Note: the PDK is modified. The flow below ran on ASAP7 with modified .lib files, in which the cells' delays, pin capacitances and power were randomly rescaled. The results are therefore not those of the original ASAP7. The other PDK files (.lef, .gds, wire RC) are unchanged.

[src/rtl/calc_entry.sv]
`default_nettype none
// ============================================================================
// Module  : calc_entry
// Brief   : Numpad key-event calculator with chained + - * / and a restoring divider.
// Revision: 1.0
// ============================================================================
module calc_entry #(
  parameter int WIDTH      = 16,
  parameter int MAX_DIGITS = 4
) (
  input  logic             clock,
  input  logic             reset,
  input  logic [4:0]       key_code,
  output logic [WIDTH-1:0] display,
  output logic             error,
  output logic             busy
);

  typedef enum logic [2:0] {
    S_ENTER_A = 3'd0,
    S_OP_SET  = 3'd1,
    S_ENTER_B = 3'd2,
    S_DIVIDE  = 3'd3,
    S_RESULT  = 3'd4,
    S_ERROR   = 3'd5
  } state_t;

  localparam int CW = $clog2(MAX_DIGITS + 1);
  localparam int IW = (WIDTH > 1) ? $clog2(WIDTH) : 1;
  localparam logic [1:0]       c_OP_ADD = 2'd0;
  localparam logic [1:0]       c_OP_SUB = 2'd1;
  localparam logic [1:0]       c_OP_MUL = 2'd2;
  localparam logic [1:0]       c_OP_DIV = 2'd3;
  localparam logic [WIDTH-1:0] c_TEN    = WIDTH'(10);

  state_t           r_state, w_state_nxt;
  logic [WIDTH-1:0] r_acc, w_acc_nxt, r_a, w_a_nxt, r_result, w_result_nxt;
  logic [WIDTH-1:0] r_display, w_display_nxt;
  logic [WIDTH-1:0] r_rem, w_rem_nxt, r_quo, w_quo_nxt, r_dvs, w_dvs_nxt;
  logic [1:0]       r_op, w_op_nxt, r_pend_op, w_pend_op_nxt;
  logic             r_pend_valid, w_pend_valid_nxt, r_neg, w_neg_nxt;
  logic             r_error, r_busy;
  logic [CW-1:0]    r_count, w_count_nxt;
  logic [IW-1:0]    r_iter, w_iter_nxt;

  // Key decode: bit 4 marks a real event, low nibble is the key index
  logic             w_event, w_clr, w_eq, w_oper, w_dig;
  logic [3:0]       w_k;
  logic [WIDTH-1:0] w_digit;

  assign w_event = key_code[4];
  assign w_k     = key_code[3:0];
  assign w_clr   = w_event && (w_k == 4'd7);
  assign w_eq    = w_event && (w_k == 4'd11);
  assign w_oper  = w_event && (w_k[3:2] == 2'b11);

  always_comb begin
    w_dig   = w_event;
    w_digit = '0;
    case (w_k)
      4'd3:    w_digit = WIDTH'(0);
      4'd0:    w_digit = WIDTH'(1);
      4'd4:    w_digit = WIDTH'(2);
      4'd8:    w_digit = WIDTH'(3);
      4'd1:    w_digit = WIDTH'(4);
      4'd5:    w_digit = WIDTH'(5);
      4'd9:    w_digit = WIDTH'(6);
      4'd2:    w_digit = WIDTH'(7);
      4'd6:    w_digit = WIDTH'(8);
      4'd10:   w_digit = WIDTH'(9);
      default: w_dig   = 1'b0;
    endcase
  end

  // Digit accumulation; a zero onto an empty operand does not consume a slot
  logic             w_room;
  logic [WIDTH-1:0] w_dig_acc;
  logic [CW-1:0]    w_dig_cnt, w_first_cnt;

  assign w_room      = r_count < CW'(MAX_DIGITS);
  assign w_dig_acc   = r_acc * c_TEN + w_digit;
  assign w_dig_cnt   = (w_digit == '0 && r_acc == '0) ? r_count : r_count + CW'(1);
  assign w_first_cnt = (w_digit == '0) ? '0 : CW'(1);

  // Exact double-width evaluation so overflow is detected, not wrapped
  logic signed [2*WIDTH-1:0] w_ax, w_bx, w_exact;
  logic                      w_ovf;

  assign w_ax = {{WIDTH{r_a[WIDTH-1]}}, r_a};
  assign w_bx = {{WIDTH{r_acc[WIDTH-1]}}, r_acc};

  always_comb begin
    case (r_op)
      c_OP_SUB: w_exact = w_ax - w_bx;
      c_OP_MUL: w_exact = w_ax * w_bx;
      default:  w_exact = w_ax + w_bx;
    endcase
  end

  assign w_ovf = (w_exact[2*WIDTH-1:WIDTH-1] != '0) && (w_exact[2*WIDTH-1:WIDTH-1] != '1);

  // One restoring step per cycle on magnitudes; dividend shifts out of r_quo
  logic [WIDTH-1:0] w_mag_a, w_mag_b, w_q, w_sq, w_rem_step;
  logic [WIDTH:0]   w_shift, w_trial;
  logic             w_qbit;

  assign w_mag_a    = r_a[WIDTH-1] ? -r_a : r_a;
  assign w_mag_b    = r_acc[WIDTH-1] ? -r_acc : r_acc;
  assign w_shift    = {r_rem, r_quo[WIDTH-1]};
  assign w_trial    = w_shift - {1'b0, r_dvs};
  assign w_qbit     = ~w_trial[WIDTH];
  assign w_q        = {r_quo[WIDTH-2:0], w_qbit};
  assign w_rem_step = w_qbit ? w_trial[WIDTH-1:0] : w_shift[WIDTH-1:0];
  assign w_sq       = r_neg ? -w_q : w_q;

  always_comb begin
    w_state_nxt      = r_state;
    w_acc_nxt        = r_acc;
    w_a_nxt          = r_a;
    w_result_nxt     = r_result;
    w_op_nxt         = r_op;
    w_pend_op_nxt    = r_pend_op;
    w_pend_valid_nxt = r_pend_valid;
    w_count_nxt      = r_count;
    w_rem_nxt        = r_rem;
    w_quo_nxt        = r_quo;
    w_dvs_nxt        = r_dvs;
    w_neg_nxt        = r_neg;
    w_iter_nxt       = r_iter;
    w_display_nxt    = '0;

    if (w_clr) begin
      w_state_nxt      = S_ENTER_A;
      w_acc_nxt        = '0;
      w_a_nxt          = '0;
      w_result_nxt     = '0;
      w_op_nxt         = c_OP_ADD;
      w_pend_valid_nxt = 1'b0;
      w_count_nxt      = '0;
    end else begin
      case (r_state)
        S_ENTER_A, S_ENTER_B: begin
          if (w_dig) begin
            if (w_room) begin
              w_acc_nxt   = w_dig_acc;
              w_count_nxt = w_dig_cnt;
            end
          end else if (w_oper && r_state == S_ENTER_A) begin
            w_a_nxt     = r_acc;
            w_op_nxt    = w_k[1:0];
            w_state_nxt = S_OP_SET;
          end else if ((w_oper || w_eq) && r_state == S_ENTER_B) begin
            if (r_op == c_OP_DIV) begin
              if (r_acc == '0) begin
                w_state_nxt = S_ERROR;
              end else begin
                w_rem_nxt        = '0;
                w_quo_nxt        = w_mag_a;
                w_dvs_nxt        = w_mag_b;
                w_neg_nxt        = r_a[WIDTH-1] ^ r_acc[WIDTH-1];
                w_iter_nxt       = '0;
                w_pend_valid_nxt = w_oper;
                w_pend_op_nxt    = w_k[1:0];
                w_state_nxt      = S_DIVIDE;
              end
            end else if (w_ovf) begin
              w_state_nxt = S_ERROR;
            end else if (w_oper) begin
              w_a_nxt     = w_exact[WIDTH-1:0];
              w_op_nxt    = w_k[1:0];
              w_state_nxt = S_OP_SET;
            end else begin
              w_result_nxt = w_exact[WIDTH-1:0];
              w_state_nxt  = S_RESULT;
            end
          end
        end
        S_OP_SET: begin
          if (w_oper) begin
            w_op_nxt = w_k[1:0];
          end else if (w_dig) begin
            w_acc_nxt   = w_digit;
            w_count_nxt = w_first_cnt;
            w_state_nxt = S_ENTER_B;
          end
        end
        S_DIVIDE: begin
          w_rem_nxt  = w_rem_step;
          w_quo_nxt  = w_q;
          w_iter_nxt = r_iter + IW'(1);
          if (r_iter == IW'(WIDTH - 1)) begin
            if (!r_neg && w_q[WIDTH-1]) begin
              w_state_nxt = S_ERROR;
            end else if (r_pend_valid) begin
              w_a_nxt     = w_sq;
              w_op_nxt    = r_pend_op;
              w_state_nxt = S_OP_SET;
            end else begin
              w_result_nxt = w_sq;
              w_state_nxt  = S_RESULT;
            end
          end
        end
        S_RESULT: begin
          if (w_dig) begin
            w_acc_nxt   = w_digit;
            w_count_nxt = w_first_cnt;
            w_state_nxt = S_ENTER_A;
          end else if (w_oper) begin
            w_a_nxt     = r_result;
            w_op_nxt    = w_k[1:0];
            w_state_nxt = S_OP_SET;
          end
        end
        S_ERROR: ;
        default: w_state_nxt = S_ENTER_A;
      endcase
    end

    case (w_state_nxt)
      S_ENTER_A, S_ENTER_B: w_display_nxt = w_acc_nxt;
      S_OP_SET, S_DIVIDE:   w_display_nxt = w_a_nxt;
      S_RESULT:             w_display_nxt = w_result_nxt;
      default:              w_display_nxt = '0;
    endcase
  end

  always_ff @(posedge clock) begin
    if (reset) begin
      r_state      <= S_ENTER_A;
      r_acc        <= '0;
      r_a          <= '0;
      r_result     <= '0;
      r_op         <= c_OP_ADD;
      r_pend_op    <= c_OP_ADD;
      r_pend_valid <= 1'b0;
      r_count      <= '0;
      r_rem        <= '0;
      r_quo        <= '0;
      r_dvs        <= '0;
      r_neg        <= 1'b0;
      r_iter       <= '0;
      r_display    <= '0;
      r_error      <= 1'b0;
      r_busy       <= 1'b0;
    end else begin
      r_state      <= w_state_nxt;
      r_acc        <= w_acc_nxt;
      r_a          <= w_a_nxt;
      r_result     <= w_result_nxt;
      r_op         <= w_op_nxt;
      r_pend_op    <= w_pend_op_nxt;
      r_pend_valid <= w_pend_valid_nxt;
      r_count      <= w_count_nxt;
      r_rem        <= w_rem_nxt;
      r_quo        <= w_quo_nxt;
      r_dvs        <= w_dvs_nxt;
      r_neg        <= w_neg_nxt;
      r_iter       <= w_iter_nxt;
      r_display    <= w_display_nxt;
      r_error      <= (w_state_nxt == S_ERROR);
      r_busy       <= (w_state_nxt == S_DIVIDE);
    end
  end

  assign display = r_display;
  assign error   = r_error;
  assign busy    = r_busy;

endmodule
`default_nettype wire

[config.mk]
export PLATFORM = asap7
export DESIGN_NAME = calc_entry
export DESIGN_NICKNAME = d
export VERILOG_FILES = /design/src/rtl/calc_entry.sv
export SDC_FILE = /design/constraint.sdc
export NUM_CORES = 1
export LEC_CHECK = 0
export BUFFER_PORTS_ARGS = -buffer_cell BUFx2_ASAP7_75t_R
export CELL_PAD_IN_SITES_DETAIL_PLACEMENT = 1
export CELL_PAD_IN_SITES_GLOBAL_PLACEMENT = 2
export CORE_MARGIN = 1
export CORE_UTILIZATION = 46
export CORNER = TC
export CTS_CLUSTER_SIZE = 14
export DETAILED_ROUTE_END_ITERATION = 10
export PLACE_DENSITY = 0.87
export SYNTH_ARGS = -nofsm -noshare
export SYNTH_HDL_FRONTEND = slang
export SYNTH_SLANG_ARGS = --single-unit
export TC_NLDM_LIB_FILES = /design/modified/asap7sc7p5t_AO_RVT_TT_nldm_211120.lib /design/modified/asap7sc7p5t_INVBUF_RVT_TT_nldm_220122.lib /design/modified/asap7sc7p5t_OA_RVT_TT_nldm_211120.lib /design/modified/asap7sc7p5t_SIMPLE_RVT_TT_nldm_211120.lib /design/modified/asap7sc7p5t_SEQ_RVT_TT_nldm_220123.lib
[constraint.sdc]
# times in ps, capacitances in fF
create_clock -name clock -period 2540 [get_ports clock]
set_clock_uncertainty 20 [all_clocks]
set_input_delay 381 -clock clock [delete_from_list [all_inputs] [get_ports clock]]
set_output_delay 381 -clock clock [all_outputs]
set_load 2 [all_outputs]
[asap7_excerpts/config.mk]
# From asap7/config.mk (excerpt)
# The design's config.mk overrides what is set with ?=.
export DONT_USE_CELLS          = *x1p*_ASAP7* *xp*_ASAP7*
export DONT_USE_CELLS          += SDF* ICG*
export MIN_ROUTING_LAYER       ?= M2
export MIN_CLK_ROUTING_LAYER   ?= M4
export MAX_ROUTING_LAYER       ?= M7
[asap7_excerpts/tech.lef]
# From asap7/lef/asap7_tech_1x_201209.lef (excerpt)
LAYER M2
  TYPE ROUTING ;
  DIRECTION HORIZONTAL ;
  WIDTH 0.018 ;
  PITCH 0.045 0.036 ;
END M2
LAYER M3
  TYPE ROUTING ;
  DIRECTION VERTICAL ;
  PITCH 0.036 ;
  WIDTH 0.018 ;
END M3
LAYER M4
  TYPE ROUTING ;
  DIRECTION HORIZONTAL ;
  PITCH 0.048 ;
  WIDTH 0.024 ;
END M4
LAYER M5
  TYPE ROUTING ;
  DIRECTION VERTICAL ;
  PITCH 0.048 ;
  WIDTH 0.024 ;
END M5
LAYER M6
  TYPE ROUTING ;
  DIRECTION HORIZONTAL ;
  PITCH 0.064 ;
  WIDTH 0.032 ;
END M6
LAYER M7
  TYPE ROUTING ;
  DIRECTION VERTICAL ;
  PITCH 0.064 ;
  WIDTH 0.032 ;
  TYPE ROUTING ;
  DIRECTION VERTICAL ;
END M7
# From asap7/lef/asap7sc7p5t_28_R_1x_220121a.lef (excerpt)
SITE asap7sc7p5t
  CLASS CORE ;
  SIZE 0.054 BY 0.270 ;
END asap7sc7p5t
[asap7_excerpts/setRC.tcl]
# From asap7/setRC.tcl (excerpt)
# Resistance in kohm and capacitance in fF, per um of wire. Final timing uses extracted values instead.
set_layer_rc -layer M2 -resistance 4.62311E-02 -capacitance 1.84542E-01
set_layer_rc -layer M3 -resistance 3.63251E-02 -capacitance 1.53955E-01
set_layer_rc -layer M4 -resistance 2.03083E-02 -capacitance 1.89434E-01
set_layer_rc -layer M5 -resistance 1.93005E-02 -capacitance 1.71593E-01
set_layer_rc -layer M6 -resistance 1.18619E-02 -capacitance 1.76146E-01
set_layer_rc -layer M7 -resistance 1.25311E-02 -capacitance 1.47030E-01
set_wire_rc -signal -resistance 3.23151E-02 -capacitance 1.73323E-01
set_wire_rc -clock -resistance 5.13971E-02 -capacitance 1.44549E-01
[asap7_excerpts/modified/cells.lib]
/* Modified .lib (not the original ASAP7 values) */
/* Excerpt of the modified library that the flow read. Cells: for some kinds of gate, the type with
   the most total area after synthesis of the first run. Some cells of the worst setup path after
   synthesis of the first run are included. Delay tables are given for some arcs of that path, cut
   to the rows and columns near its slews and loads. Further tables are examples, with their first
   few index points only. All files have the units and conditions of the first. Everything else is
   left out. */
/* /design/modified/asap7sc7p5t_AO_RVT_TT_nldm_211120.lib (modified) */
library (asap7sc7p5t_AO_RVT_TT_nldm_211120) {
  delay_model : table_lookup;
  capacitive_load_unit (1,ff);
  leakage_power_unit : "1pW";
  time_unit : "1ps";
  voltage_unit : "1V";
  nom_voltage : 0.7;
  lu_table_template (delay_template_7x7_x1) {
    variable_1 : input_net_transition;
    variable_2 : total_output_net_capacitance;
  }
  cell (AO21x1_ASAP7_75t_R) {
    area : 0.08748;
    leakage_power () {
      value : 133.466;
    }
    pin (Y) {
      direction : output;
      function : "(A1 * A2) + (B)";
    }
    pin (A1) {
      direction : input;
      capacitance : 0.628308;
    }
    pin (A2) {
      direction : input;
      capacitance : 0.644123;
    }
    pin (B) {
      direction : input;
      capacitance : 0.644933;
    }
  }
  cell (AOI21x1_ASAP7_75t_R) {
    area : 0.11664;
    pin (Y) {
      direction : output;
      function : "(!A1 * !B) + (!A2 * !B)";
      timing () {
        related_pin : "A1";
        timing_sense : negative_unate;
        timing_type : combinational;
        cell_rise (delay_template_7x7_x1) {
          index_1 ("10, 20");
          index_2 ("0.36, 0.72");
          values ( \
            "9.00534, 10.4526", \
            "10.7847, 12.5269" \
          );
        }
      }
    }
    pin (A1) {
      direction : input;
      capacitance : 1.25715;
    }
    pin (A2) {
      direction : input;
      capacitance : 1.08852;
    }
    pin (B) {
      direction : input;
      capacitance : 1.28184;
    }
  }
}
/* /design/modified/asap7sc7p5t_INVBUF_RVT_TT_nldm_220122.lib (modified) */
library (asap7sc7p5t_INVBUF_RVT_TT_nldm_211120) {
  lu_table_template (delay_template_7x7_x1) {
    variable_1 : input_net_transition;
    variable_2 : total_output_net_capacitance;
  }
  cell (BUFx2_ASAP7_75t_R) {
    area : 0.0729;
    leakage_power () {
      value : 221.01;
    }
    pin (Y) {
      direction : output;
      function : "A";
      timing () {
        related_pin : "A";
        timing_sense : positive_unate;
        timing_type : combinational;
        cell_rise (delay_template_7x7_x1) {
          index_1 ("20, 40, 80");
          index_2 ("5.76, 11.52");
          values ( \
            "35.3193, 48.2047", \
            "41.5776, 54.5181", \
            "49.9688, 62.9788" \
          );
        }
      }
    }
    pin (A) {
      direction : input;
      capacitance : 0.560993;
    }
  }
  cell (INVx1_ASAP7_75t_R) {
    area : 0.04374;
    leakage_power () {
      value : 72.6455;
    }
    pin (Y) {
      direction : output;
      function : "!A";
      timing () {
        related_pin : "A";
        timing_sense : negative_unate;
        timing_type : combinational;
        cell_rise (delay_template_7x7_x1) {
          index_1 ("20, 40, 80, 160");
          index_2 ("1.44, 2.88");
          values ( \
            "15.7267, 21.7995", \
            "21.3196, 29.0832", \
            "28.967, 39.9029", \
            "39.4538, 54.6528" \
          );
        }
      }
    }
    pin (A) {
      direction : input;
      capacitance : 0.68812;
    }
  }
}
/* /design/modified/asap7sc7p5t_OA_RVT_TT_nldm_211120.lib (modified) */
library (asap7sc7p5t_OA_RVT_TT_nldm_211120) {
  lu_table_template (delay_template_7x7_x1) {
    variable_1 : input_net_transition;
    variable_2 : total_output_net_capacitance;
  }
  cell (OA21x2_ASAP7_75t_R) {
    area : 0.10206;
    leakage_power () {
      value : 307.632;
    }
    pin (Y) {
      direction : output;
      function : "(A1 * B) + (A2 * B)";
    }
    pin (A1) {
      direction : input;
      capacitance : 0.587965;
    }
    pin (A2) {
      direction : input;
      capacitance : 0.619984;
    }
    pin (B) {
      direction : input;
      capacitance : 0.607013;
    }
  }
  cell (OA31x2_ASAP7_75t_R) {
    area : 0.2187;
    pin (Y) {
      direction : output;
      function : "(A1 * B1) + (A2 * B1) + (A3 * B1)";
      timing () {
        related_pin : "A3";
        timing_sense : positive_unate;
        timing_type : combinational;
        cell_fall (delay_template_7x7_x1) {
          index_1 ("5, 10, 20, 40");
          index_2 ("2.88, 5.76");
          values ( \
            "26.9702, 32.7145", \
            "28.1888, 33.9482", \
            "30.9892, 36.7522", \
            "36.1827, 41.998" \
          );
        }
      }
    }
    pin (A1) {
      direction : input;
      capacitance : 0.934661;
    }
    pin (A2) {
      direction : input;
      capacitance : 0.939496;
    }
    pin (A3) {
      direction : input;
      capacitance : 1.12746;
    }
    pin (B1) {
      direction : input;
      capacitance : 0.531908;
    }
  }
}
/* /design/modified/asap7sc7p5t_SIMPLE_RVT_TT_nldm_211120.lib (modified) */
library (asap7sc7p5t_SIMPLE_RVT_TT_nldm_211120) {
  lu_table_template (delay_template_7x7_x1) {
    variable_1 : input_net_transition;
    variable_2 : total_output_net_capacitance;
  }
  power_lut_template (power_template_7x7_x1) {
    variable_1 : input_transition_time;
    variable_2 : total_output_net_capacitance;
  }
  cell (AND2x2_ASAP7_75t_R) {
    area : 0.08748;
    leakage_power () {
      value : 173.752;
    }
    pin (Y) {
      direction : output;
      function : "(A * B)";
    }
    pin (A) {
      direction : input;
      capacitance : 0.633157;
    }
    pin (B) {
      direction : input;
      capacitance : 0.689482;
    }
  }
  cell (AND4x1_ASAP7_75t_R) {
    area : 0.10206;
    pin (Y) {
      direction : output;
      function : "(A * B * C * D)";
      timing () {
        related_pin : "D";
        timing_sense : positive_unate;
        timing_type : combinational;
        cell_rise (delay_template_7x7_x1) {
          index_1 ("20, 40");
          index_2 ("0.72, 1.44");
          values ( \
            "49.3653, 55.7612", \
            "53.3705, 59.851" \
          );
        }
      }
    }
    pin (A) {
      direction : input;
      capacitance : 0.778952;
    }
    pin (B) {
      direction : input;
      capacitance : 0.723803;
    }
    pin (C) {
      direction : input;
      capacitance : 0.719588;
    }
    pin (D) {
      direction : input;
      capacitance : 0.74379;
    }
  }
  cell (FAx1_ASAP7_75t_R) {
    area : 0.20412;
    leakage_power () {
      value : 229.164;
    }
    pin (CON) {
      direction : output;
      function : "(!A * !B) + (!A * !CI) + (!B * !CI)";
      internal_power () {
        related_pin : "CI";
        when : "(!A * B)";
        rise_power (power_template_7x7_x1) {
          index_1 ("5, 10, 20");
          index_2 ("0.72, 1.44, 2.88");
          values ( \
            "0.176954, 0.177641, 0.178292", \
            "0.175702, 0.176307, 0.177107", \
            "0.171882, 0.173717, 0.174852" \
          );
        }
      }
    }
    pin (SN) {
      direction : output;
      function : "(A * B * !CI) + (A * !B * CI) + (!A * B * CI) + (!A * !B * !CI)";
      timing () {
        related_pin : "B";
        timing_sense : non_unate;
        timing_type : combinational;
        cell_fall (delay_template_7x7_x1) {
          index_1 ("20, 40");
          index_2 ("1.44, 2.88");
          values ( \
            "73.2881, 109.139", \
            "81.2806, 117.152" \
          );
        }
      }
    }
    pin (A) {
      direction : input;
      capacitance : 1.58946;
    }
    pin (B) {
      direction : input;
      capacitance : 1.73714;
    }
    pin (CI) {
      direction : input;
      capacitance : 1.30018;
    }
  }
  cell (NAND2x1_ASAP7_75t_R) {
    area : 0.08748;
    leakage_power () {
      value : 93.9726;
    }
    pin (Y) {
      direction : output;
      function : "(!A) + (!B)";
    }
    pin (A) {
      direction : input;
      capacitance : 1.109;
    }
    pin (B) {
      direction : input;
      capacitance : 1.10917;
    }
  }
  cell (NAND3x1_ASAP7_75t_R) {
    area : 0.16038;
    pin (Y) {
      direction : output;
      function : "(!A) + (!B) + (!C)";
      timing () {
        related_pin : "B";
        timing_sense : negative_unate;
        timing_type : combinational;
        cell_rise (delay_template_7x7_x1) {
          index_1 ("10, 20, 40");
          index_2 ("1.44, 2.88, 5.76");
          values ( \
            "20.3912, 27.4615, 41.3329", \
            "24.7164, 31.7461, 45.5966", \
            "32.9682, 40.7035, 54.6284" \
          );
        }
      }
    }
    pin (A) {
      direction : input;
      capacitance : 1.44881;
    }
    pin (B) {
      direction : input;
      capacitance : 1.41157;
    }
    pin (C) {
      direction : input;
      capacitance : 1.35296;
    }
  }
  cell (NOR2x1_ASAP7_75t_R) {
    area : 0.08748;
    leakage_power () {
      value : 115.709;
    }
    pin (Y) {
      direction : output;
      function : "(!A * !B)";
      timing () {
        related_pin : "A";
        timing_sense : negative_unate;
        timing_type : combinational;
        cell_rise (delay_template_7x7_x1) {
          index_1 ("5, 10");
          index_2 ("0.72, 1.44");
          values ( \
            "15.7635, 20.5287", \
            "18.3173, 23.1201" \
          );
        }
      }
    }
    pin (A) {
      direction : input;
      capacitance : 1.09148;
    }
    pin (B) {
      direction : input;
      capacitance : 1.10873;
    }
  }
  cell (OR2x2_ASAP7_75t_R) {
    area : 0.08748;
    leakage_power () {
      value : 148.684;
    }
    pin (Y) {
      direction : output;
      function : "(A) + (B)";
      timing () {
        related_pin : "B";
        timing_sense : positive_unate;
        timing_type : combinational;
        cell_rise (delay_template_7x7_x1) {
          index_1 ("20, 40, 80, 160");
          index_2 ("1.44, 2.88");
          values ( \
            "37.8383, 43.3915", \
            "47.0364, 52.7083", \
            "59.6259, 65.5147", \
            "76.5882, 82.9191" \
          );
        }
      }
    }
    pin (A) {
      direction : input;
      capacitance : 0.46618;
    }
    pin (B) {
      direction : input;
      capacitance : 0.479103;
    }
  }
  cell (XNOR2x2_ASAP7_75t_R) {
    area : 0.16038;
    leakage_power () {
      value : 499.093;
    }
    pin (Y) {
      direction : output;
      function : "(A * B) + (!A * !B)";
      timing () {
        related_pin : "A";
        timing_sense : positive_unate;
        timing_type : combinational;
        when : "B";
        cell_rise (delay_template_7x7_x1) {
          index_1 ("5, 10");
          index_2 ("1.44, 2.88");
          values ( \
            "24.3551, 28.4654", \
            "25.6392, 29.7489" \
          );
        }
      }
      internal_power () {
        related_pin : "B";
        when : "!A";
        rise_power (power_template_7x7_x1) {
          index_1 ("5, 10");
          index_2 ("1.44, 2.88");
          values ( \
            "0.284021, 0.288567", \
            "0.281725, 0.286082" \
          );
        }
      }
    }
    pin (A) {
      direction : input;
      capacitance : 1.01156;
    }
    pin (B) {
      direction : input;
      capacitance : 0.977962;
    }
  }
}
/* /design/modified/asap7sc7p5t_SEQ_RVT_TT_nldm_220123.lib (modified) */
library (asap7sc7p5t_SEQ_RVT_TT_nldm_220123) {
  lu_table_template (delay_template_7x7) {
    variable_1 : input_net_transition;
    variable_2 : total_output_net_capacitance;
  }
  power_lut_template (passive_power_template_7x1) {
    variable_1 : input_transition_time;
  }
  cell (DFFHQNx1_ASAP7_75t_R) {
    area : 0.2916;
    leakage_power () {
      value : 328.524;
    }
    pin (QN) {
      direction : output;
      function : "IQN";
      timing () {
        related_pin : "CLK";
        timing_sense : non_unate;
        timing_type : rising_edge;
        cell_rise (delay_template_7x7) {
          index_1 ("5, 10");
          index_2 ("0.72, 1.44");
          values ( \
            "66.1087, 72.9795", \
            "68.5419, 75.4205" \
          );
        }
      }
    }
    pin (CLK) {
      direction : input;
      capacitance : 0.512715;
      internal_power () {
        when : "(!D * !QN)";
        fall_power (passive_power_template_7x1) {
          index_1 ("5, 10");
          values ( \
            "0.441854, 0.439212" \
          );
        }
      }
    }
    pin (D) {
      direction : input;
      capacitance : 0.603528;
    }
    ff (IQN,IQNN) {
      clocked_on : "CLK";
      next_state : "!D";
    }
  }
}
Results with the modified .lib:
# After elaboration in Yosys (flattened, before gate mapping)
# Index checks and enable logic that the tools add are counted.
totals:
  regBits: 130
  latchBits: 0
  ram_bits: 0
  rom_bits: 0
  inputBits: 7
  out_inout_bits: 18
  n_memories: 0
classes:
  addsub: 9
  mul: 2
  div: 0
  n_lt_le_gt_ge: 1
  eq_ne: 43
  n_shift: 0
  n_mux: 90
  n_bitwise: 6
  reduce_logical: 29
ops:
  columns: ["cell", "n"]
  rows:
  - ["16-bit two-way mux", 41]
  - ["16-bit case mux with 3 select lines", 3]
  - ["16-bit case mux with 2 select lines", 3]
  - ["32-bit case mux with 2 select lines", 1]
  - ["3-bit two-way mux", 20]
  - ["16-bit negation", 3]
  - ["4-bit case mux with 9 select lines", 1]
  - ["16-bit zero test", 2]
  - ["16-bit by 16-bit multiplier with 32-bit output", 1]
  - ["2-bit != test, second input constant", 13]
  - ["4-bit == test, second input constant", 5]
  - ["2-bit two-way mux", 10]
  - ["4-bit two-way mux", 5]
  - ["16-bit by 16-bit adder with 17-bit output", 1]
  - ["17-bit != test, second input constant", 1]
  - ["17-bit nonzero test", 1]
  - ["16-bit by 16-bit subtractor with 17-bit output", 1]
  - ["17-bit by 16-bit subtractor with 17-bit output", 1]
  - ["16-bit adder", 1]
  - ["4-bit by 3-bit == test with 1-bit output, second input constant", 4]
  - ["16-bit by 3-bit multiplier with 15-bit output, second input constant", 1]
  - ["3-bit case mux with 5 select lines", 1]
  - ["7-bit AND reduction", 2]
  - ["3-bit by 2-bit == test with 1-bit output, second input constant", 4]
  - ["other kinds (29)", 54]

# Longest topological paths before layout
# Gate-level depths: netlist of the first run.
depth:
  ltp_word: 14
  ltp_mapped: 37
  depth_no_buf: 33

# Worst setup path before layout of the first run
# No wires, ideal clock.
synth_path:
  path_kind: "reg2reg"
  start: "register r_acc[7]"
  end: "register r_display[10] (netlist: display[10])"
  setup_ps: 29.8
  arrival_time_ps: 1610.9
  required_time_ps: 2490.2
  slack_ps: 879.3
  stages_incl_launch_ff: 33
  n_path_buf: 5
  cell_sequence: "DFFHQNx1 BUFx2 BUFx2 BUFx2 BUFx2 OR2x2 FAx1 FAx1 INVx1 FAx1 INVx1 FAx1 INVx1 FAx1 INVx1 FAx1 XNOR2x2 OR4x1 OR3x1 OR2x2 AO21x1 OA31x2 NAND3x1 AND4x1 AND5x1 NAND2x1 OA21x2 OA31x2 OR2x6 OR3x2 BUFx6f OR2x2 AOI21x1"
synth_via:
  elab_chain_len: 14
synth_rtl:
  columns: ["element", "line_no", "source"]
  rows:
  - ["start, declared", "37", "logic [WIDTH-1:0] r_acc, w_acc_nxt, r_a, w_a_nxt, r_result, w_result_nxt;"]
  - ["start signal, assigned", "248", "r_acc <= w_acc_nxt;"]
  - ["16-bit by 16-bit multiplier with 32-bit output (tied with other cells)", "95", "c_OP_MUL: w_exact = w_ax * w_bx;"]
  - ["32-bit case mux with 2 select lines", "93", "case (r_op)"]
  - ["17-bit != test / 17-bit nonzero test (equally long branches)", "100", "assign w_ovf = (w_exact[2*WIDTH-1:WIDTH-1] != '0) && (w_exact[2*WIDTH-1:WIDTH-1] != '1);"]
  - ["1-bit logical AND", "100", null]
  - ["3-bit two-way mux", "166", "end else if (w_ovf) begin"]
  - ["3-bit two-way mux", "153", "if (r_op == c_OP_DIV) begin"]
  - ["3-bit two-way mux", "152", "end else if ((w_oper || w_eq) && r_state == S_ENTER_B) begin"]
  - ["3-bit two-way mux", "148", "end else if (w_oper && r_state == S_ENTER_A) begin"]
  - ["3-bit two-way mux", "143", "if (w_dig) begin"]
  - ["3-bit case mux with 5 select lines", "141", "case (r_state)"]
  - ["3-bit two-way mux", "132", "if (w_clr) begin"]
  - ["3-bit by 2-bit == test with 1-bit output (tied with other cells)", "220", "case (w_state_nxt)"]
  - ["2-bit OR reduction", "220", null]
  - ["16-bit case mux with 3 select lines (*)", "220", null]
  - ["end signal, assigned", "260", "r_display <= w_display_nxt;"]
  - ["end, declared", "38", "logic [WIDTH-1:0] r_display, w_display_nxt;"]
# Mark *: on every way between the ends. The rest lies on a longest branch, timed or not.
# A chain may end at the register's enable or synchronous reset.

# Worst setup path after layout of the first run
layout_path:
  start: "register r_acc[7]"
  end: "register r_display[3] (netlist: display[3])"
# Same word-level chain as after synthesis.

# Use of the excerpt's cells after synthesis of the first run
synth_cells_by_type:
  columns: ["cell", "n", "area_um2"]
  rows:
  - ["FAx1", 241, 49.193]
  - ["DFFHQNx1", 130, 37.908]
  - ["XNOR2x2", 176, 28.227]
  - ["NOR2x1", 312, 27.294]
  - ["INVx1", 488, 21.345]
  - ["BUFx2", 170, 12.393]
  - ["OA21x2", 107, 10.920]
  - ["AO21x1", 121, 10.585]
  - ["NAND2x1", 117, 10.235]
  - ["OR2x2", 116, 10.148]
  - ["AND2x2", 114, 9.973]
  - ["AOI21x1", 37, 4.316]
  - ["OA31x2", 14, 3.062]
  - ["AND4x1", 17, 1.735]
  - ["NAND3x1", 7, 1.123]
  - ["other types (38)", 691, 87.917]
  - ["all cells", 2858, 326.373]

# Cell delays on the worst setup path before layout of the first run
# No wires, ideal clock.
synth_path_start:
  path_kind: "reg2reg"
  launch_clk_at_ps: 0.0
synth_path_arcs:
  columns: ["cell", "pins", "edges", "input_slew_ps", "fanout", "output_load_fF", "arc_delay_ps", "t_out_ps"]
  rows:
  - ["DFFHQNx1", "CLK to QN", "rise to rise", 0.0, 2, 1.25, 68.7, 68.7]
  - ["BUFx2", "A to Y", "rise to rise", 32.4, 10, 8.24, 44.8, 113.5]
  - ["BUFx2", "A to Y", "rise to rise", 44.6, 10, 7.35, 46.1, 159.6]
  - ["BUFx2", "A to Y", "rise to rise", 40.6, 10, 8.34, 47.5, 207.1]
  - ["BUFx2", "A to Y", "rise to rise", 45.3, 10, 9.20, 50.4, 257.5]
  - ["OR2x2", "B to Y", "rise to rise", 49.5, 1, 1.74, 51.2, 308.7]
  - ["FAx1", "B to SN", "rise to fall", 22.1, 1, 1.59, 77.9, 386.6]
  - ["FAx1", "A to CON", "fall to rise", 54.9, 1, 0.69, 42.0, 428.6]
  - ["FAx1", "CON to SN", "rise to fall", 54.0, 1, 0.69, 26.6, 455.2]
  - ["INVx1", "A to Y", "fall to rise", 47.0, 1, 1.59, 23.5, 478.7]
  - ["FAx1", "A to SN", "rise to fall", 27.0, 1, 0.69, 57.5, 536.2]
  - ["INVx1", "A to Y", "fall to rise", 39.6, 1, 1.74, 22.8, 559.0]
  - ["[... 12 more ...]", null, null, null, null, null, null, null]
  - ["OA31x2", "B1 to Y", "fall to fall", 8.6, 6, 5.58, 37.5, 1179.5]
  - ["NAND3x1", "B to Y", "fall to rise", 26.6, 2, 1.75, 29.0, 1208.5]
  - ["AND4x1", "D to Y", "rise to rise", 35.0, 1, 0.61, 51.4, 1259.9]
  - ["AND5x1", "C to Y", "rise to rise", 21.6, 1, 1.11, 66.8, 1326.7]
  - ["NAND2x1", "A to Y", "rise to fall", 30.8, 2, 1.92, 19.8, 1346.4]
  - ["OA21x2", "B to Y", "fall to fall", 24.4, 4, 2.54, 25.7, 1372.1]
  - ["OA31x2", "A3 to Y", "fall to fall", 15.4, 3, 2.90, 29.7, 1401.9]
  - ["OR2x6", "B to Y", "fall to fall", 18.2, 4, 2.52, 47.7, 1449.6]
  - ["OR3x2", "B to Y", "fall to fall", 18.1, 7, 4.78, 75.7, 1525.3]
  - ["BUFx6f", "A to Y", "fall to fall", 42.8, 10, 5.25, 33.4, 1558.6]
  - ["OR2x2", "B to Y", "fall to fall", 13.3, 1, 1.26, 40.8, 1599.4]
  - ["AOI21x1", "A1 to Y", "fall to rise", 17.5, 1, 0.60, 11.5, 1610.9]
synth_path_end:
  arrival_time_ps: 1610.9
  required_time_ps: 2490.2
  slack_ps: 879.3

Results with the modified .lib:
==> reports/summary.txt, run 1 <==
Run status: finished clean
Final Power: 0.1725 mW
First-pass GRT wire length: 13520 um
Total I/O pin count: 25
Hold-fix buffers, CTS: 0
# H-tree levels: 4
Post-route non-filler standard cell count: 3024
CP Max Fanout: 18
Worst-margin pin slew: 294.5 ps
FF-to-FF Start: r_acc[7]
#FFs+latches synth: 130
Setup crit end kind: flip-flop
Worst-Skew Late Latency: 96 ps
Crit path largest cell delay: 188 ps
Terminus of the critical flop-to-flop path: display[3]
DRC: 0
DP HPWL: 6752 um
Flop-to-flop setup slack: 667 ps
Yosys warnings: 1
Post-CTS setup buffer count: 0
Most common cell in the synthesized netlist: INVx1
Hold depth: 1
Inst Count DP: 2992
Gpl congestion: 0.6298
Hold_sp: r_count[2]
Yosys top cell by area: FAx1
Final hold violation count: 0
R2R depth: 25
Die width: 28.64 um
Minimum clock period: 1873 ps
Initial core utilization: 46.43%
Setup TNS: 0 ps
Grt total ovfl: 0
Vias in the first global route: 23550
Clock transition at path regs: 16 ps
Top cells by count, synth: 488 x INVx1, 312 x NOR2x1, 241 x FAx1, 176 x XNOR2x2, 170 x BUFx2
Worst Path Required: 2589 ps
Post-CTS sizing: 0
Via count: 24800
Sequential share of the synthesized area: 11.61%
Slew Limit Fails: 0
Post-Syn Instances: 2858
Relative slew slack: 7.967%
First drt pass iteration count: 4
Mapped Area: 326.4 sq um
Fin util: 47.30%
CTS tree: done
Crit path DAT: 1922 ps
Overall die area: 820.0 sq um
Max_cap viols: 0
Fin crit share: 73.76%
Die H: 28.64 um
Top FF cell, synth: DFFHQNx1
Syn nets: 3106
Port bufs: 24
Worst-path cell with the longest stage delay: FAx1
WS Path Type: reg -> reg
NumNets Final: 3013
Largest net degree at the start of global routing: 48
Cell mode on critical path: FAx1
Clock Tree Buf Depth: 2
CTS Sinks: 130
Total Routed Length: 9034 um
Asr flop ratio synth: 0%
DR iter-0 viols: 431
Fmax: 533.8 MHz
Synthesis-to-finish area growth: 1.881%
Core area: 703.0 sq um
Diodes inserted: 0
Static Leak: 514.0 nW
CTS root buffer: BUFx8
Num rows: 98
Critical path startpoint category: flip-flop
Synth top area cells: FAx1 15%, DFFHQNx1 12%, XNOR2x2 8.6%
Final ANT Viol Nets: 0
VDD IR-drop max: 0.7254 mV
Yosys cell types: 53
RSZ-0062 raised after global routing: no
PD cells: 518.9 nW/um^2
Num CTS Buffers: 17
Setup Viol. Count Final: 0
Tot GR Track Use: 13.09%
Share of post-route cells with drive strength above 1: 35.64%
Hold EP: r_count[2]
Worst min-delay path class: reg -> reg
Via-to-Cell Ratio: 8.200
Wire length per cell: 2.987 um
Yosys top cell area share: 15.07%
Mean post-synth cell area: 0.1142 sq um
[routing by layer]
| metal | wire length (um) | part of all wire, % | GRT usage, % | vias up |
|---|---|---|---|---|
| M1 | - | - | - | 8510 |
| M2 | 3240 | 36 | 30.16 | 14620 |
| M3 | 4578 | 51 | 27.66 | 1530 |
| M4 | 1052 | 12 | 3.850 | 130 |
| M5 | 152 | 1.7 | 1.689 | 6 |
| M6 | 10 | 0.11 | 0 | 0 |
| M7 | 0 | 0 | 0 | - |
[how the worst max path moves through the flow]
stage	to	slack, ps	start
5_1_grt	display[3]	611	r_acc[7]
3_3_place_gp	display[3]	722	r_acc[7]
4_1_cts	display[3]	670	r_acc[7]
3_5_place_dp	display[3]	686	r_acc[7]
6_report	display[3]	667	r_acc[7]
2_1_floorplan	display[10]	879	r_acc[7]
[area by class of cell]
| cell class | instances | area, sq um |
|---|---|---|
| Multi-Input combinational cell | 2053 | 252.7 |
| Sequential cell | 130 | 38.32 |
| Inverter | 489 | 21.40 |
| Clock buffer | 18 | 5.424 |
| Fill cell | 4838 | 370.5 |
| Timing Repair Buffer | 74 | 6.182 |
| Tap cell | 246 | 7.173 |
| Clock inverter | 14 | 1.312 |
[stage by stage]
stage | hold WS, ps | cell area [sq um] | worst slack (ps)
5_1_grt | 70.11 | 332.5 | 610.6
3_5_place_dp | 64.29 | 325.8 | 686.2
2_1_floorplan | 61.28 | 326.4 | 879.3
6_report | 67.09 | 332.5 | 666.5
3_3_place_gp | 65.19 | 325.8 | 722.0
4_1_cts | 67.88 | 332.5 | 669.9
[critical path, delay by kind of cell (launching register included)]
family                   cells  cell delay, ps
AO/OA/AOI/OAI                5             243
XOR/XNOR                     4             220
adder cells (fa/ha/maj)      5             728
buffers and inverters        3             117
flip-flops                   1             141
AND/OR/NAND/NOR              8             354
[kinds of logic after synthesis]
family / Yosys count / share of synthesized area [%]
XOR/XNOR: 279 / 13.72
AO/OA/AOI/OAI: 556 / 20.45
flip-flops: 130 / 11.61
adder cells (fa/ha/maj): 332 / 18.73
buffers and inverters: 675 / 10.96
AND/OR/NAND/NOR: 886 / 24.53
[where the power goes]
| group | switching [mW] | total (mW) | internal [mW] |
|---|---|---|---|
| combinational | 0.0303 | 0.0450 | 0.0142 |
| sequential | 0.00106 | 0.0492 | 0.0481 |
| clock | 0.0358 | 0.0784 | 0.0426 |
| total | 0.0672 | 0.173 | 0.105 |
[state kept, by name, indices dropped and copies added (netlist names)]
name,flops
r_acc,16
r_quo,16
r_pend_op,2
r_rem,16
r_iter,4
r_a,16
r_dvs,16
r_neg,1
r_state,3
r_pend_valid,1
error,1
r_count,3
r_op,2
r_result,16
display,16
busy,1
[cell usage in the layout, fill, tap and decap left out, types with 37 or more instances in the layout]
cell type	instances
INVx1	488
NOR2x1	312
FAx1	241
XNOR2x2	176
AO21x1	120
NAND2x1	117
OR2x2	116
AND2x2	114
OA21x2	107
DFFHQNx1	102
XOR2x2	101
MAJx2	91
OR3x1	89
OA211x2	77
AND3x1	58
BUFx3	49
OAI21x1	44
AOI21x1	37
Note: power is estimated with default switching activity, not from simulation.
==> run 2: changes to the inputs <==
CORE_UTILIZATION = 38   (was 46)
PLACE_DENSITY = 0.77   (was 0.87)
clock period = 1620 ps   (was 2540 ps; I/O delays follow)
Results with the modified .lib:
==> reports/summary.txt, run 2 (synthesized netlist as in run 1, its figures left out) <==
Run status: finished clean
CTS root buffer: BUFx8
Grt total ovfl: 0
Terminus of the critical flop-to-flop path: r_a[11]
Hold-fix buffers, CTS: 0
Final worst setup slack: 51.85 ps
DR WL M4: 796 um
Crit path DAT: 1617 ps
VDD IR-drop max: 1.008 mV
Clock Tree Buf Depth: 2
Initial core utilization: 38.24%
CTS tree: done
Int Power: 0.1684 mW
Fin util: 40.99%
Fmax: 637.7 MHz
Via count: 25240
Share of post-route cells with drive strength above 1: 39.39%
Final hold violation count: 0
DP HPWL: 7491 um
CTS Sinks: 130
Wire length per cell: 2.931 um
Static Leak: 576.6 nW
Commonest non-fill, non-tap cells in the layout: 487 x INVx1, 309 x NOR2x1, 241 x FAx1
Total Routed Length: 9396 um
Setup crit end kind: flip-flop
Worst-Skew Late Latency: 96 ps
FF-to-FF Start: r_acc[8]
Switching power: 0.1076 mW
CP Max Fanout: 7
Final ANT Viol Nets: 0
Tot GR Track Use: 11.48%
Clock power frac: 44.6%
Total I/O pin count: 25
Relative slew slack: 13.45%
Diodes inserted: 0
Worst Path Required: 1669 ps
Slew Limit Fails: 0
Fillers: 5457
Port bufs: 24
First drt pass iteration count: 4
Vias in the first global route: 23450
Flop-to-flop setup slack: 52 ps
Reg area: 38.35 sq um
Worst Setup SP: r_acc[8]
Overall die area: 980.1 sq um
Net Sw Frac: 38.90%
Flop pwr share: 28.2%
Max_cap viols: 0
Cell mode on critical path: FAx1
Clock transition at path regs: 16 ps
Commonest non-fill, non-tap cell in the layout: INVx1
Pre-CTS setup slack: -56.11 ps
Via-to-Cell Ratio: 7.874
First-pass GRT wire length: 13850 um
Core area: 853.5 sq um
Minimum clock period: 1568 ps
Setup Viol. Count Final: 0
R2R depth: 28
Worst-margin pin slew: 277.0 ps
Crit path largest cell delay: 93 ps
Area of the multi-input gates: 253.5 sq um
NumNets Final: 3170
Die H: 31.31 um
Worst Setup EP: r_a[11]
Num CTS Buffers: 17
Gpl congestion: 0.6253
Synthesis-to-finish area growth: 7.192%
Critical path startpoint category: flip-flop
Die width: 31.31 um
# H-tree levels: 4
PD cells: 790.8 nW/um^2
Worst-path cell with the longest stage delay: DFFHQNx2
Gate power share: 27.3%
DRC: 0
Fin crit share: 96.80%
Num rows: 108
Worst min-delay path class: reg -> reg
DR iter-0 viols: 614
M3 wire length: 4916 um
DRT M2 WL: 3554 um
Largest net degree at the start of global routing: 48
WS Path Type: reg -> reg
[run 2: cell count changes in the layout (fill, tap and decap cells not counted), moves of 3 or more]
cell | before | now
BUFx10 | 0 | 3
BUFx3 | 49 | 170
BUFx4f | 1 | 9
BUFx6f | 1 | 23
NOR2x1 | 312 | 309
NOR2x2 | 3 | 6
[run 2: layer usage]
metal,GRT usage (%),part of all wire [%]
M2,27.01,38
M3,24.83,52
M4,2.068,8.5
M5,1.357,1.4
M6,0,0.021
M7,0,0
[run 2: area by class of cell]
class / count / share of cell area, %
multi-input combinational: 2053 / 72.45
sequential: 130 / 10.96
timing repair buffer: 231 / 6.285
inverter: 489 / 6.122
tap: 271 / 2.259
clock buffer: 18 / 1.550
clock inverter: 14 / 0.3751
[run 2: power by group through the flow]
stage | combinational [mW] | clock, mW | sequential, mW
2_1_floorplan | 0.0602 | 0 | 0.0787
3_3_place_gp | 0.0698 | 0 | 0.0809
3_5_place_dp | 0.0704 | 0 | 0.0809
4_1_cts | 0.0714 | 0.124 | 0.0785
5_1_grt | 0.0779 | 0.127 | 0.0779
6_report | 0.0755 | 0.123 | 0.0779
[run 2: how the worst min path moves through the flow]
stage	slack, ps	startpoint	depth (start not counted)	endpoint
4_1_cts	69	r_count[2]	1	r_count[2]
3_3_place_gp	68	r_count[2]	1	r_count[2]
6_report	68	r_quo[5]	1	r_quo[5]
5_1_grt	71	r_quo[5]	1	r_quo[5]
2_1_floorplan	61	r_count[2]	1	r_count[2]
3_5_place_dp	69	r_count[2]	1	r_count[2]
[run 2: repair_timing]
item	in CTS	in global routing
gates cloned	0	2
setup buffers	20	70
setup endpoints to repair	37	44
hold endpoints to repair	0	0
pin swaps	12	44
gates resized for setup	2	31
[run 2: worst max-delay path, delay by kind of cell (launching register included)]
| family | cells | cell delay [ps] |
|---|---|---|
| AO/OA/AOI/OAI | 3 | 127 |
| XOR/XNOR | 1 | 43 |
| adder cells (fa/ha/maj) | 6 | 444 |
| buffers and inverters | 7 | 189 |
| flip-flops | 1 | 93 |
| AND/OR/NAND/NOR | 11 | 615 |
[run 2: metrics by stage]
stage	instances	TNS, ps	power [mW]	area, sq um	hold WS [ps]
6_report	3206	0	0.2767	349.8	68.07
5_1_grt	3206	-21.11	0.2829	349.8	71.25
4_1_cts	3134	0	0.2739	341.9	68.76
3_5_place_dp	3082	-515.3	0.1513	333.3	68.71
3_3_place_gp	3082	-219.8	0.1507	333.3	68.19
2_1_floorplan	2858	0	0.1389	326.8	61.28
==> run 3: changes to the inputs <==
GPL_TIMING_DRIVEN = 0   (was not set)
PLACE_DENSITY = not set   (was 0.77)
PLACE_DENSITY_LB_ADDON = 0.1   (was not set)
Results with the modified .lib:
==> reports/summary.txt, run 3 (synthesized netlist as in run 1, its figures left out) <==
CTS root buffer: BUFx8
DP Area: 336.1 sq um
Final worst setup slack: 43.57 ps
Hold depth: 2
Terminus of the critical flop-to-flop path: display[10]
Total I/O pin count: 25
Int Power: 0.1744 mW
Post-route non-filler standard cell count: 3346
Buf/Inv on CP: 9
Synthesis-to-finish area growth: 12.23%
CTS Sinks: 130
Max_cap viols: 0
DRC: 0
Hold EP: r_a[6]
Gate power share: 31.1%
Inst Count DP: 3148
Setup Viol. Count Final: 0
VDD IR-drop max: 0.9699 mV
First-pass GRT wire length: 15550 um
Top Family by Delay on Critical Path: simple AND/OR/NAND/NOR gates
PD cells: 778.7 nW/um^2
Pre-CTS setup slack: -271.8 ps
Static Leak: 634.4 nW
Vias in the first global route: 23750
Commonest non-fill, non-tap cells in the layout: 487 x INVx1, 285 x NOR2x1, 241 x FAx1
Commonest non-fill, non-tap cell in the layout: INVx1
Crit path largest cell delay: 101 ps
Worst Path Required: 1670 ps
Final Cell Area: 366.3 sq um
Crit path DAT: 1626 ps
Diodes inserted: 0
M3 GRT Util: 27.17%
Initial core utilization: 38.24%
Worst-margin pin slew: 176.0 ps
Fmax: 634.3 MHz
Critical path startpoint category: flip-flop
Die H: 31.31 um
Relative slew slack: 44.99%
Setup crit end kind: flip-flop
Overall die area: 980.1 sq um
Switching power: 0.1102 mW
RSZ-0062 raised after global routing: yes
DP HPWL: 8891 um
Minimum clock period: 1576 ps
Via-to-Cell Ratio: 7.896
Grt total ovfl: 0
Flop-to-flop setup slack: 44 ps
Clock transition at path regs: 15 ps
Clock power frac: 42.0%
Num CTS Buffers: 17
Run status: finished clean
Worst-Skew Late Latency: 96 ps
Largest net degree at the start of global routing: 20
Net Sw Frac: 38.63%
M4 usage: 3.275%
Final Power: 0.2852 mW
NumNets Final: 3310
Cell mode on critical path: FAx1
Num rows: 108
Worst Setup SP: r_a[14]
Port bufs: 19
Most crowded layer after global routing: M2
Worst-path cell with the longest stage delay: FAx1
Slew Limit Fails: 0
M2 usage: 32.66%
Fin crit share: 97.31%
Final hold violation count: 0
Wire length per cell: 3.280 um
Share of post-route cells with drive strength above 1: 42.15%
Flop pwr share: 26.8%
First drt pass iteration count: 4
Worst min-delay path class: reg -> reg
Core area: 853.5 sq um
Die width: 31.31 um
DR iter-0 viols: 509
Via count: 26420
Final ANT Viol Nets: 0
Gpl congestion: 0.6305
Clock Tree Buf Depth: 2
WS Path Type: reg -> reg
Tot GR Track Use: 13.40%
# H-tree levels: 4
R2R depth: 32
Fin util: 42.92%
Hold_sp: r_result[6]
CP Max Fanout: 10
CTS tree: done
FF-to-FF Start: r_a[14]
Total Routed Length: 10980 um
run 3: cell type report:
class / count / area (sq um)
Buffer: 166 / 19.90
Clock buffer: 19 / 5.497
Clock inverter: 13 / 1.050
Fill cell: 5671 / 487.2
Inverter: 489 / 21.42
Multi-Input combinational cell: 2053 / 254.7
Sequential cell: 130 / 38.01
Tap cell: 271 / 7.902
Timing Repair Buffer: 205 / 17.79
run 3: stage by stage:
step                TNS, ps  hold WS (ps)
global placement     -10332         66.20
CTS                       0         65.29
finish                    0         67.51
floorplan                 0         61.28
global route         -5.763         66.61
detailed placement   -11490         68.46
run 3: layer usage:
layer	vias up	routed length [um]
M1	9105	-
M2	15790	4484
M3	1415	5389
M4	114	896
M5	0	205
M6	0	0
M7	-	0
run 3: worst reg2reg max path, delay by kind of cell, from the launching register on:
| family | cells | stage delay, ps |
|---|---|---|
| and+or+nand+nor | 11 | 586 |
| buffers and inverters | 9 | 270 |
| AOI/OAI and AO/OA | 5 | 147 |
| DFF | 1 | 73 |
| adders and majority gates | 6 | 416 |
| xor gates and xnor gates | 1 | 42 |
run 3: how the worst max path moves through the flow:
stage	slack, ps	end	cells after the start
2_1_floorplan	0.08	display[10]	32
3_3_place_gp	-249	display[12]	28
3_5_place_dp	-272	display[13]	32
4_1_cts	0.6	display[10]	32
5_1_grt	-3	display[10]	33
6_report	44	display[10]	32
run 3: power by group through the flow:
| stage | Clock (mW) | Combinational [mW] | Sequential, mW |
|---|---|---|---|
| floorplan | 0 | 0.0602 | 0.0787 |
| global placement | 0 | 0.0756 | 0.0790 |
| detailed placement | 0 | 0.0760 | 0.0790 |
| CTS | 0.120 | 0.0822 | 0.0765 |
| global route | 0.124 | 0.0916 | 0.0765 |
| finish | 0.120 | 0.0888 | 0.0765 |
run 3: timing repair:
item | 4_1_cts | 5_1_grt
gates resized for setup | 153 | 104
setup buffers | 69 | 112
hold buffers | 0 | 0
pin swaps | 61 | 76
gates cloned | 1 | 4
setup endpoints to repair | 54 | 43
